[src/rtl/fir_input_deser_l3.sv]
// Serial-to-parallel front end for an L=3 polyphase FIR: gathers three samples per block.
// Optional macro FIR_DESER_FLUSH_EN adds a flush input that emits a zero-padded partial block.
module fir_input_deser_l3 #(
  parameter int DATA_W = 24,
  parameter int CNT_W  = 16
) (
  input  logic                     clk,
  input  logic                     reset,
  input  logic signed [DATA_W-1:0] in_data,
  input  logic                     in_valid,
  output logic                     in_ready,
  output logic signed [DATA_W-1:0] out_data1,
  output logic signed [DATA_W-1:0] out_data2,
  output logic signed [DATA_W-1:0] out_data3,
  output logic                     out_valid,
  input  logic                     out_ready,
`ifdef FIR_DESER_FLUSH_EN
  input  logic                     flush,
  output logic                     out_partial,
`endif
  output logic [CNT_W-1:0]         block_count
);

  typedef enum logic [1:0] {FILL0, FILL1, FILL2} fill_t;

  fill_t                     fill, fill_nxt;
  logic signed [DATA_W-1:0]  lane1, lane2, lane1_nxt, lane2_nxt;
  logic signed [DATA_W-1:0]  ld1, ld2, ld3;
  logic                      load, ld_partial, accept, consume;
`ifdef FIR_DESER_FLUSH_EN
  logic                      out_free;
`endif

  // NOTE: every signal driven here gets a default first, so no path can infer a latch.
  always_comb begin
    fill_nxt   = fill;
    lane1_nxt  = lane1;
    lane2_nxt  = lane2;
    load       = 1'b0;
    ld_partial = 1'b0;
    ld1        = lane1;
    ld2        = lane2;
    ld3        = in_data;

    // Only the block-completing sample can be stalled by a full output register.
    in_ready = !((fill == FILL2) && out_valid && !out_ready);
    accept   = in_valid && in_ready;
    consume  = out_valid && out_ready;

    unique case (fill)
      FILL0: if (accept) begin
        lane1_nxt = in_data;
        fill_nxt  = FILL1;
      end
      FILL1: if (accept) begin
        lane2_nxt = in_data;
        fill_nxt  = FILL2;
      end
      FILL2: if (accept) begin
        load      = 1'b1;
        lane1_nxt = '0;
        lane2_nxt = '0;
        fill_nxt  = FILL0;
      end
      default: fill_nxt = FILL0;
    endcase

`ifdef FIR_DESER_FLUSH_EN
    out_free = !out_valid || out_ready;
    // A flush that coincides with the completing sample is just a normal full block.
    if (flush && (fill != FILL0) && out_free && !load) begin
      load       = 1'b1;
      ld_partial = 1'b1;
      ld1        = lane1;
      ld2        = (fill == FILL2) ? lane2 : (accept ? in_data : '0);
      ld3        = '0;
      lane1_nxt  = '0;
      lane2_nxt  = '0;
      fill_nxt   = FILL0;
    end
`endif
  end

  // NOTE: sequential state uses non-blocking assignments only, so every register sees pre-edge values.
  always_ff @(posedge clk) begin
    if (!reset) begin
      // NOTE: the data registers are reset too, because zero lanes after reset are an observable contract.
      fill        <= FILL0;
      lane1       <= '0;
      lane2       <= '0;
      out_data1   <= '0;
      out_data2   <= '0;
      out_data3   <= '0;
      out_valid   <= 1'b0;
      block_count <= '0;
`ifdef FIR_DESER_FLUSH_EN
      out_partial <= 1'b0;
`endif
    end else begin
      fill  <= fill_nxt;
      lane1 <= lane1_nxt;
      lane2 <= lane2_nxt;
      if (load) begin
        out_data1 <= ld1;
        out_data2 <= ld2;
        out_data3 <= ld3;
        out_valid <= 1'b1;
`ifdef FIR_DESER_FLUSH_EN
        out_partial <= ld_partial;
`endif
      end else if (consume) begin
        out_valid <= 1'b0;
      end
      if (consume) block_count <= block_count + CNT_W'(1);
    end
  end

`ifndef FIR_DESER_FLUSH_EN
  logic unused_partial;
  assign unused_partial = ld_partial;
`endif

endmodule
[config.mk]
export PLATFORM = asap7
export DESIGN_NAME = fir_input_deser_l3
export DESIGN_NICKNAME = d
export VERILOG_FILES = /design/src/rtl/fir_input_deser_l3.sv
export SDC_FILE = /design/constraint.sdc
export NUM_CORES = 1
export LEC_CHECK = 0
export BUFFER_PORTS_ARGS = -buffer_cell BUFx2_ASAP7_75t_R
export CORE_AREA = 1.5 1.5 16.3 19.5
export CORNER = WC
export DETAILED_ROUTE_END_ITERATION = 10
export DIE_AREA = 0 0 17.8 21
export PLACE_DENSITY = 0.53
export SLEW_MARGIN = 20
export SYNTH_ARGS = -nofsm -noshare
export SYNTH_HDL_FRONTEND = slang
export SYNTH_SLANG_ARGS = --single-unit
[constraint.sdc]
# times in ps, capacitances in fF
create_clock -name clk -period 803 [get_ports clk]
set_input_delay 40.15 -clock clk [delete_from_list [all_inputs] [get_ports clk]]
set_output_delay 40.15 -clock clk [all_outputs]
set_load 3 [all_outputs]
== Word-level counts from Yosys, hierarchy flattened ==
Cells that the tools add are included.

* Output and inout bits: 90
* Bits in registers: 139
* Input bits: 28

* Muxes and demuxes: 12
* Eq/ne operators: 5
* Add/sub/neg operators: 1
* Reduce and logical (&&, ||, !) cells: 13

{| class="wikitable"
|+ Operator list
! operator !! number
|-
| $pmux 24 s2 || 2
|-
| $mux 24 || 2
|-
| $add 16x1->16 const B || 1
|-
| $reduce_and 3->1 || 3
|-
| $mux 2 || 3
|-
| $ne 2x2->1 const B || 3
|-
| $pmux 2 s3 || 1
|-
| $reduce_bool 2->1 || 3
|-
| $logic_and 1x1->1 || 4
|-
| $mux 1 || 4
|-
| $eq 2x1->1 const B || 1
|-
| $eq 2x2->1 const B || 1
|-
| $logic_not 1->1 || 2
|-
| $logic_not 2->1 || 1
|}

== Longest topological paths before layout ==
Gate-level depths: netlist of the first run.

* Depth after elaboration: 8
* Depth in mapped cells: 8
* Mapped depth without buffers: 4

== Least setup slack after synthesis of the first run ==
Ideal clock, no wire load.

* Path type: register to register
* Start point: register out_valid
* End point: register lane2[14]
* Path buffers: 4
* Period minus slack after synthesis: 378.7 ps
* Setup slack: 424.3 ps
* Library setup time: 29.9 ps
* Data arrival time: 348.9 ps
* Cell stages (with the launch flop): 9
* Cell sequence: DFFHQNx1 > BUFx6f > OR3x1 > AND4x1 > BUFx6f > BUFx12f > BUFx6f > OR3x1 > AOI21x1

* Longest elaborated chain between the ends: 6
* Elaborated cells on any way between the ends: 7
* Those cells by class: eq/ne: 2; reduce/logical: 5

{| class="wikitable"
|+ Ends and longest elaborated chain
! element !! line !! source
|-
| from (decl) || 15 || <nowiki>output logic out_valid,</nowiki>
|-
| from (signal assigned) || 94 || <nowiki>out_valid <= 1'b0;</nowiki>
|-
| from (signal assigned) || 107 || <nowiki>out_valid <= 1'b1;</nowiki>
|-
| from (signal assigned) || 112 || <nowiki>out_valid <= 1'b0;</nowiki>
|-
| $logic_and 1x1->1 (*) (2 in a row) || 46 || <nowiki>in_ready = !((fill == FILL2) && out_valid && !out_ready);</nowiki>
|-
| $logic_not 1->1 (*) || 46 ||
|-
| $logic_and 1x1->1 (*) || 47 || <nowiki>accept = in_valid && in_ready;</nowiki>
|-
| $ne 2x2->1 (no source line) || -- ||
|-
| $reduce_and 3->1 (no source line) (*) || -- ||
|-
| to (signal assigned) || 102 || <nowiki>lane2 <= lane2_nxt;</nowiki>
|-
| to (decl) || 27 || <nowiki>logic signed [DATA_W-1:0] lane1, lane2, lane1_nxt, lane2_nxt;</nowiki>
|}

Every way passes the cells marked *; elsewhere a longest branch is shown, timed or not.
A chain may end at the register's enable or synchronous reset.

== Final worst setup path of the first run ==
* Start point: register out_valid
* End point: register out_data1[8]

* Longest elaborated chain between the ends: 6

{| class="wikitable"
|+ Ends and longest elaborated chain
! element !! line !! source
|-
| $logic_and 1x1->1 (2 in a row) || 46 ||
|-
| $logic_not 1->1 || 46 ||
|-
| $logic_and 1x1->1 || 47 ||
|-
| $mux 1 || 59 || <nowiki>FILL2: if (accept) begin</nowiki>
|-
| $mux 1 || 50 || <nowiki>unique case (fill)</nowiki>
|-
| to (signal assigned) || 104 || <nowiki>out_data1 <= ld1;</nowiki>
|-
| to (decl) || 12 || <nowiki>output logic signed [DATA_W-1:0] out_data1,</nowiki>
|}

No other way between the ends.

==> impl_metrics.csv, run 1 <==
group,metric,value,unit
status,status,"complete, no violations",
worst_setup_path,crit_fanout,27,
timing,worstMarginPinSlew,240.0,ps
final_layout,drive_above_1_share,44.63,%
detailed_routing,wl_per_cell,2.009,um
detailed_routing,drt-initial-drc-count,165,
clocking,htree_num_levels,4,
worst_setup_path,path_buf_inv,3,
die,io_pins,118,
worst_setup_path,crit_type,"reg2reg",
synthesis,synth_top_area_share,44.78,%
detailed_routing,drt-m2-wl,760,um
pwr,p_per_area,3923,nW/um2
final_layout,area_growth,17.40,%
clocking,post-cts-setup-buffers,0,
synthesis,synth-compound-area-share,17.41,%
worst_setup_path,cp.arrival,576,ps
placed_design,pre_cts_ws,355.6,ps
synthesis,yosysWarnings,1,
synthesis,synth_comb_area_leader,"simple AND/OR/NAND/NOR gates",
clocking,root_buffer,"BUFx4",
timing,finalSetupViolations,0,
detailed_routing,wl_m3,907,um
synthesis,synth-simple-area-share,21.25,%
die,fp.dieArea,373.8,um2
global_routing,grtUsagem2,13.28,%
worst_setup_path,cp-start-kind,"register",
clocking,cts.path.max_buffers,2,
synthesis,synth_fp_nets,743,
final_layout,nFillCells,1268,
final_layout,final_common_cell,"BUFx2",
worst_setup_path,crit_family,"buffers and inverters",
final_layout,diodes,0,
timing,timing.final.crit_share,57.48,%
detailed_routing,drtPass1Iterations,4,
synthesis,syn_inst,715,
global_routing,grtUsagem4,2.569,%
min_path,hold_start,"in_data[8]",
placed_design,port_buffers,117,
worst_setup_path,crit_start,"out_valid",
global_routing,gr-total-overflow,0,
timing,fin_skew,8.060,ps
timing,setup-tns-final,0,ps
detailed_routing,drc,0,
global_routing,track_usage,6.223,%
placed_design,dp_hpwl,1.298,mm
final_layout,nNetsFinal,835,
worst_setup_path,path_cells,"OR3x1 -> AND4x1 -> BUFx3 -> BUFx12f -> BUFx10 -> NAND2x1 -> OA211x2",
global_routing,grt_pass1_wl,2.976,mm
timing,fmax,2166,MHz
synthesis,synth_top_area_cell,"DFFHQNx1",
global_routing,grt-busiest-layer,"M2",
clocking,cts_buffers,17,
worst_setup_path,r2r_cells,7,
pwr,p_switching,91.73,uW
min_path,hp-class,"in2reg",
min_path,worst_hold_path.endpoint,"lane1[8]",
worst_setup_path,slowest_delay,115,ps
die,start_util,34.45,%
worst_setup_path,reg2reg_from,"out_valid",
worst_setup_path,r2r_end,"out_data1[8]",
timing,final_max_slew_viol_count,0,
timing,layout_setup_ws,341.4,ps
pwr,p_sw_share,22.01,%
pwr,combPwrFrac,9.6,%
timing,min_period,461.6,ps
final_layout,mostFrequentLayoutCells,"BUFx2, DFFHQNx1, INVx1",
worst_setup_path,slowest_stage,"DFFHQNx1",
pwr,p_leak,1478,nW
die,die_w,17.80,um
worst_setup_path,endpoint_kind,"register",
min_path,hold_depth,4,
timing,timing.slew.headroom,25.00,%
worst_setup_path,cp.required,917,ps
clocking,cts.sinks,139,
pwr,p_clk_share,48.4,%
pwr,ir_drop,0.001362,V
synthesis,synth_seq_cells,139,
die,rows,66,
detailed_routing,dr_wl_m4,147,um
pwr,p_int,323.6,uW
placed_design,gp_congestion,0.5301,
synthesis,syn_area,90.51,um2
die,die_height,21,um
clocking,cts_resized,0,
detailed_routing,routed_wl,1.913,mm
synthesis,synth_fa_ha_area_share,0,%
detailed_routing,final_antenna_net_count,0,
flow_run,maxCapViolCount,0,
clocking,cts_tree,"built",
pwr,p_seq_share,42.0,%
synthesis,yosysSeqAreaShare,44.78,%
clocking,clock_latency,125,ps
synthesis,synthXorXnorAreaFrac,0.5316,%
global_routing,gr-usage-m3,12.15,%
synthesis,avgSynthCellArea,0.1266,um2
die,coreArea,262.7,um2
worst_setup_path,reg2reg_slack,341,ps
detailed_routing,vias,6085,
synthesis,synth_area_leaders,"DFFHQNx1, OA211x2, NAND2x1",
global_routing,grt_max_degree,84,
timing,hold_viol_final,0,
global_routing,grt_pass1_vias,5708,
clocking,clk_pin_slew,23,ps
timing,rsz0062_at_grt,"no",
detailed_routing,routed_via_density,6.392,
synthesis,synth.distinct_cells,25,
## power groups by stage
stage / clock network (mW) / registers, mW / logic [mW]
final: 0.202 / 0.175 / 0.0399
after CTS: 0.204 / 0.175 / 0.0391
after global placement: 0 / 0.181 / 0.0343
after global routing: 0.210 / 0.175 / 0.0421
after detailed placement: 0 / 0.181 / 0.0354
after floorplan: 0 / 0.180 / 0.0303
## registers in the layout (all words and copies together) (netlist names)
name         flops
block_count     16
fill             2
lane1           24
lane2           24
out_data1       24
out_data2       24
out_data3       24
out_valid        1
## layer usage
layer / vias to the layer above / part of all wire (%)
M3: 314 / 47
M2: 3249 / 40
M4: 84 / 7.7
M6: 0 / 0
M1: 2438 / -
M7: - / 0
M5: 0 / 5.1
## cell families after synthesis
logic type / Yosys count
AND/OR/NAND/NOR: 217
buffers and inverters: 216
AO/OA/AOI/OAI: 140
flip-flops: 139
XOR/XNOR: 3
## synth_stat cells
master,number
DFFHQNx1,139
INVx1,94
BUFx2,75
OA211x2,74
NAND2x1,73
AND3x1,35
OR3x1,35
BUFx3,33
NOR2x1,31
OA21x2,28
OR2x2,26
AOI21x1,24
BUFx6f,9
AO21x1,8
AND2x2,6
AND5x1,5
BUFx4f,4
OAI21x1,4
OR4x1,4
XNOR2x2,3
AND4x1,1
AO21x2,1
AOI221x1,1
BUFx12f,1
OR5x1,1
## stage by stage
| step | hold WS (ps) | utilization, % | instances | power (mW) | cell area (um2) |
|---|---|---|---|---|---|
| 2_1_floorplan | 54.22 | - | 715 | 0.2106 | 90.51 |
| 3_3_place_gp | 90.90 | 35.40 | 847 | 0.2149 | 92.99 |
| 3_5_place_dp | 90.59 | 35.76 | 854 | 0.2160 | 93.95 |
| 4_1_cts | 0.7513 | 39.86 | 940 | 0.4185 | 104.7 |
| 5_1_grt | -0.9691 | 40.45 | 952 | 0.4271 | 106.3 |
| 6_report | 5.959 | 40.45 | 952 | 0.4168 | 106.3 |
## worst reg2reg max path, delay by kind of cell (launching register included)
family	cells	stage delay (ps)
compound gates	1	53
buf+inv	3	166
flops	1	115
simple gates	3	118
## worst max path at each step
| stage | cells past startpoint | end |
|---|---|---|
| finish | 7 | out_data1[8] |
| global route | 7 | out_data1[6] |
| CTS | 5 | out_data1[6] |
| detailed placement | 4 | out_data1[4] |
| global placement | 4 | out_data1[4] |
| floorplan | 8 | lane2[14] |
## repair_timing
| action | 4_1_cts | 5_1_grt |
|---|---|---|
| endpoints found under the setup margin | 0 | 0 |
| hold buffers | 54 | 8 |
| hold endpoints to repair | 61 | 8 |
## area by class of cell
cell class | instances | area, um2 | share of cell area (%)
Clock buffer | 26 | 6.240 | 5.873
Clock inverter | 6 | 0.5832 | 0.5488
Inverter | 94 | 4.126 | 3.883
Multi-Input combinational cell | 360 | 35.47 | 33.38
Sequential cell | 139 | 40.53 | 38.14
Tap cell | 132 | 3.849 | 3.622
Timing Repair Buffer | 195 | 15.45 | 14.54
No activity file was read; power rests on OpenSTA's default activity.
==> inputs of run 2 (changes only) <==
--- a/config.mk
+++ b/config.mk
@@ -5,11 +5,12 @@
 export SDC_FILE = /design/constraint.sdc
 export NUM_CORES = 1
 export LEC_CHECK = 0
+export ABC_AREA = 1
 export BUFFER_PORTS_ARGS = -buffer_cell BUFx2_ASAP7_75t_R
-export CORE_AREA = 1.5 1.5 16.3 19.5
+export CORE_AREA = 1.5 1.5 16.1 19.2
 export CORNER = WC
 export DETAILED_ROUTE_END_ITERATION = 10
-export DIE_AREA = 0 0 17.8 21
+export DIE_AREA = 0 0 17.6 20.7
 export PLACE_DENSITY = 0.53
 export SLEW_MARGIN = 20
 export SYNTH_ARGS = -nofsm -noshare
==> constraint.sdc (replaced) <==
# times in ps, capacitances in fF
create_clock -name clk -period 480 [get_ports clk]
set_input_delay 24 -clock clk [delete_from_list [all_inputs] [get_ports clk]]
set_output_delay 24 -clock clk [all_outputs]
set_load 3 [all_outputs]
==> impl_metrics.csv, run 2 <==
group,metric,value,unit
status,status,"complete, no violations",
synthesis,syn_area,87.80,um2
detailed_routing,drt-initial-drc-count,73,
synthesis,avgSynthCellArea,0.1307,um2
final_layout,final_common_cell,"BUFx2",
worst_setup_path,cp.arrival,557,ps
synthesis,synthArstFlopShare,0,%
timing,final_max_slew_viol_count,0,
detailed_routing,drtPass1Iterations,4,
final_layout,diodes,0,
die,die_w,17.60,um
worst_setup_path,path_common_cell,"OA21x2",
synthesis,synth_seq_cells,139,
pwr,ir_drop,0.002311,V
worst_setup_path,slowest_delay,106,ps
die,coreArea,255.9,um2
detailed_routing,vias,6170,
synthesis,synthTopCellsByCount,"DFFHQNx1, INVx1, OA21x2",
detailed_routing,drc,0,
synthesis,synth_ff_type,"DFFHQNx1",
timing,rsz0062_at_grt,"no",
placed_design,placed_cells,885,
flow_run,maxCapViolCount,0,
pwr,p_seq_share,43.4,%
final_layout,nFillCells,1314,
synthesis,syn_inst,672,
clocking,post-cts-setup-buffers,0,
pwr,p_per_area,6153,nW/um2
die,start_util,34.31,%
final_layout,stdcell_count,1009,
worst_setup_path,r2r_cells,7,
global_routing,grt_pass1_wl,3.038,mm
synthesis,synth.distinct_cells,28,
die,rows,65,
detailed_routing,wl_per_cell,1.871,um
clocking,root_buffer,"BUFx4",
worst_setup_path,reg2reg_slack,26,ps
timing,finalSetupViolations,0,
worst_setup_path,path_cells,"INVx2 -> NOR2x2 -> AND3x4 -> BUFx3 -> OA21x2 -> OA21x2 -> BUFx2",
min_path,worst_hold_path.endpoint,"lane1[4]",
final_layout,final-seq-area,40.53,um2
placed_design,port_buffers,117,
final_layout,drive_above_1_share,42.66,%
min_path,hold_depth,5,
clocking,htree_num_levels,4,
die,fp.dieArea,364.3,um2
synthesis,synth_most_common_cell,"DFFHQNx1",
final_layout,mostFrequentLayoutCells,"BUFx2, DFFHQNx1, INVx1",
timing,hold_viol_final,0,
synthesis,synth_area_leaders,"DFFHQNx1, OA21x2, AOI21x1",
synthesis,yosysSeqAreaShare,46.16,%
timing,timing.slew.headroom,30.81,%
timing,min_period,454.3,ps
timing,worstMarginPinSlew,221.4,ps
worst_setup_path,r2r_end,"out_data3[9]",
timing,timing.final.crit_share,94.65,%
pwr,combPwrFrac,11.0,%
worst_setup_path,slowest_stage,"DFFHQNx1",
global_routing,gr-total-overflow,0,
timing,fin_skew,7.596,ps
pwr,p_switching,154.4,uW
pwr,p_leak,1514,nW
clocking,cts_tree,"built",
placed_design,dp_hpwl,1.296,mm
synthesis,synth_top_area_cell,"DFFHQNx1",
timing,whs,2.815,ps
worst_setup_path,crit_type,"reg2reg",
clocking,cts.sinks,139,
worst_setup_path,cp.required,582,ps
worst_setup_path,cp-start-kind,"register",
global_routing,grt_pass1_vias,6174,
clocking,cts_buffers,17,
global_routing,grt_max_degree,73,
worst_setup_path,crit_fanout,41,
timing,fmax,2201,MHz
detailed_routing,routed_via_density,6.115,
synthesis,synth_top_area_share,46.16,%
pwr,p_sw_share,22.80,%
worst_setup_path,reg2reg_from,"fill[0]",
timing,setup-tns-final,0,ps
placed_design,gp_congestion,0.5133,
pwr,p_int,521.4,uW
synthesis,yosysWarnings,1,
clocking,clk_pin_slew,23,ps
die,io_pins,118,
pwr,p_clk_share,45.6,%
worst_setup_path,endpoint_kind,"register",
final_layout,area_growth,25.37,%
final_layout,nNetsFinal,895,
synthesis,synth_fp_nets,700,
final_layout,multi_input_area,37.50,um2
global_routing,track_usage,6.484,%
clocking,cts.path.max_buffers,2,
detailed_routing,routed_wl,1.888,mm
die,die_height,20.70,um
min_path,hold_start,"in_data[4]",
clocking,clock_latency,123,ps
detailed_routing,final_antenna_net_count,0,
min_path,hp-class,"in2reg",
run 2: metal layers:
| layer | part of all wire (%) | global-route usage, % | vias to the layer above | routed length, um |
|---|---|---|---|---|
| M2 | 40 | 13.83 | 3313 | 747 |
| M3 | 50 | 13.21 | 250 | 939 |
| M6 | 0 | 0 | 0 | 0 |
| M1 | - | - | 2530 | - |
| M7 | 0 | 0 | - | 0 |
| M5 | 3.7 | 2.114 | 2 | 70 |
| M4 | 6.9 | 2.418 | 75 | 131 |
run 2: per-stage QoR:
| step | utilization (%) | worst slack [ps] | instance area, um2 | power, mW |
|---|---|---|---|---|
| after floorplan | - | 116.2 | 87.80 | 0.3567 |
| after global placement | 37.96 | 41.84 | 97.13 | 0.3688 |
| after detailed placement | 37.96 | 33.91 | 97.13 | 0.3695 |
| after CTS | 42.93 | 9.987 | 109.8 | 0.6815 |
| after global routing | 43.02 | 5.118 | 110.1 | 0.6948 |
| final | 43.02 | 25.69 | 110.1 | 0.6774 |
run 2: timing repair:
action	4_1_cts	5_1_grt
hold endpoints to repair	80	4
gates resized for setup	0	1
endpoints found under the setup margin	0	11
hold buffers	90	3
run 2: cell families after synthesis:
logic type	Yosys count	synth area share, %
and+or+nand+nor	91	10.05
DFF	139	46.16
AOI/OAI and AO/OA	271	32.66
buffers and inverters	171	11.13
run 2: cell type report:
type                    instances  share of cell area (%)
clock inverters                 5                  0.3709
repair buffers                220                   14.87
inverters                     127                   5.205
flip-flops and latches        139                   36.82
clock buffers                  26                   5.219
well taps                     130                   3.444
multi-input cells             362                   34.07
run 2: power by group through the flow:
| stage | registers, mW | logic, mW | clock network [mW] |
|---|---|---|---|
| floorplan | 0.302 | 0.0544 | 0 |
| global placement | 0.303 | 0.0659 | 0 |
| detailed placement | 0.303 | 0.0665 | 0 |
| CTS | 0.294 | 0.0750 | 0.312 |
| global route | 0.295 | 0.0791 | 0.321 |
| finish | 0.294 | 0.0744 | 0.309 |
run 2: worst max path at each step:
stage          startpoint  slack [ps]  depth (start not counted)             end
2_1_floorplan   out_valid         116                          7  block_count[9]
3_3_place_gp      fill[0]          42                          6   out_data3[15]
3_5_place_dp      fill[0]          34                          6   out_data3[16]
4_1_cts           fill[0]          10                          7   out_data3[14]
5_1_grt           fill[0]           5                          7    out_data3[4]
6_report          fill[0]          26                          7    out_data3[9]
run 2: critical path, delay by kind of cell (launching register included):
family / cells / cell delay, ps
buffers and inverters: 3 / 144
DFF: 1 / 106
AOI/OAI and AO/OA: 2 / 95
and+or+nand+nor: 2 / 80
==> inputs of run 3 (changes only) <==
--- a/config.mk
+++ b/config.mk
@@ -11,7 +11,7 @@
 export CORNER = WC
 export DETAILED_ROUTE_END_ITERATION = 10
 export DIE_AREA = 0 0 17.6 20.7
-export PLACE_DENSITY = 0.53
+export PLACE_DENSITY = 0.55
 export SLEW_MARGIN = 20
 export SYNTH_ARGS = -nofsm -noshare
 export SYNTH_HDL_FRONTEND = slang
==> constraint.sdc (replaced) <==
# times in ps, capacitances in fF
create_clock -name clk -period 410 [get_ports clk]
set_input_delay 20.5 -clock clk [delete_from_list [all_inputs] [get_ports clk]]
set_output_delay 20.5 -clock clk [all_outputs]
set_load 3 [all_outputs]
==> impl_metrics.csv, run 3 (synthesis results as in run 2) <==
group,metric,value,unit
timing,fmax,2511,MHz
detailed_routing,wl_m3,956,um
final_layout,final_common_cell,"BUFx2",
final_layout,utilization,44.05,%
detailed_routing,drtPass1Iterations,3,
clocking,cts_tree,"built",
status,status,"complete, no violations",
die,rows,65,
pwr,p_per_area,7319,nW/um2
detailed_routing,routed_via_density,6.074,
global_routing,track_usage,6.653,%
global_routing,grt_max_degree,61,
die,coreArea,255.9,um2
timing,min_period,398.2,ps
detailed_routing,final_antenna_net_count,0,
worst_setup_path,path_cells,"NOR2x2 -> INVx2 -> AND3x4 -> INVx4 -> NAND2x2 -> BUFx10 -> OAI21x1 -> AOI21x1",
worst_setup_path,cp.required,507,ps
timing,worstMarginPinSlew,193.9,ps
detailed_routing,dr_wl_m4,144,um
pwr,p_leak,1571,nW
timing,finalSetupViolations,0,
worst_setup_path,endpoint_kind,"register",
final_layout,diodes,0,
detailed_routing,topRoutingLayerUsed,"M5",
timing,hold_viol_final,0,
timing,fin_skew,7.899,ps
detailed_routing,drt-initial-drc-count,97,
clocking,clock_latency,124,ps
worst_setup_path,cp.arrival,495,ps
detailed_routing,drc,0,
die,io_pins,118,
min_path,hp-class,"in2reg",
timing,timing.slew.headroom,39.39,%
placed_design,dp_hpwl,1.345,mm
clocking,root_buffer,"BUFx4",
clocking,clk_pin_slew,24,ps
worst_setup_path,crit_fanout,28,
worst_setup_path,cp-start-kind,"register",
clocking,cts_buffers,17,
final_layout,nFillCells,1304,
clocking,htree_num_levels,4,
global_routing,grt_pass1_wl,3.113,mm
final_layout,mostFrequentLayoutCells,"BUFx2, DFFHQNx1, INVx1",
die,die_w,17.60,um
flow_run,maxCapViolCount,0,
pwr,ir_drop,0.002615,V
worst_setup_path,crit_type,"reg2reg",
timing,final_max_slew_viol_count,0,
detailed_routing,routed_wl,1.958,mm
worst_setup_path,slowest_stage,"DFFHQNx1",
global_routing,gr-total-overflow,0,
detailed_routing,wl_per_cell,1.897,um
die,fp.dieArea,364.3,um2
clocking,post-cts-setup-buffers,0,
placed_design,gp_congestion,0.5346,
clocking,cts.path.max_buffers,2,
final_layout,area_growth,28.36,%
worst_setup_path,slowest_delay,92,ps
final_layout,nNetsFinal,917,
final_layout,drive_above_1_share,44.12,%
timing,setup-tns-final,0,ps
placed_design,port_buffers,117,
global_routing,grt_pass1_vias,6284,
die,die_height,20.70,um
die,start_util,34.31,%
pwr,power,824.9,uW
detailed_routing,drt-m2-wl,784,um
clocking,cts.sinks,139,
detailed_routing,vias,6268,
timing,timing.final.crit_share,97.12,%
-- run 3: cell types whose count changed in the layout (fill, tap and decap cells not counted), sizes merged --
cell	before	now
INV	132	134
BUF	246	267
-- run 3: critical path: cells and delay by family, from the launching register on --
family                 cells  cell delay, ps
buffers and inverters      3              89
AOI/OAI and AO/OA          2              53
and+or+nand+nor            3             115
DFF                        1              92
-- run 3: through the flow --
stage          std cells  cell area, um2  hold slack (ps)  setup WS, ps
2_1_floorplan        672           87.80            37.31         46.22
3_3_place_gp         897           98.30            67.10         15.58
3_5_place_dp         897           98.30            67.47         11.20
4_1_cts             1032           112.5            7.969         8.897
5_1_grt             1032           112.7            9.577       -0.8767
6_report            1032           112.7            13.33         11.83
-- run 3: path summary, 6_finish.rpt --
kind              startpoint            end  cells past startpoint  slack (ps)
hold reg to reg    lane1[19]  out_data1[19]                      1          69
setup reg to reg   out_valid      lane2[19]                      8          12
setup / recovery   out_valid      lane2[19]                      8          12
hold / removal         reset      lane2[14]                      4          13
-- run 3: what timing repair did --
action	CTS	global route
endpoints found under the hold margin	80	0
gates resized for setup	0	4
endpoints found under the setup margin	0	30
hold buffers	103	0
-- run 3: final cells by class --
cell class,instances,area [um2],area share (%)
clock buffer,25,6.080,5.395
clock inverter,7,0.6269,0.5563
inverter,127,5.730,5.084
multi-input combinational,362,37.50,33.27
sequential,139,40.53,35.96
tap,130,3.791,3.364
timing repair buffer,242,18.44,16.36
-- run 3: per-layer routing --
| metal | vias up | track usage (%) |
|---|---|---|
| M1 | 2574 | - |
| M3 | 251 | 13.37 |
| M5 | 0 | 2.190 |
| M7 | - | 0 |
| M2 | 3366 | 14.35 |
| M6 | 0 | 0 |
| M4 | 77 | 2.504 |
-- run 3: power by group --
part           switching [mW]  total (mW)  internal [mW]
logic                  0.0501      0.0915         0.0404
registers             0.00600       0.344          0.338
clock network           0.133       0.389          0.256
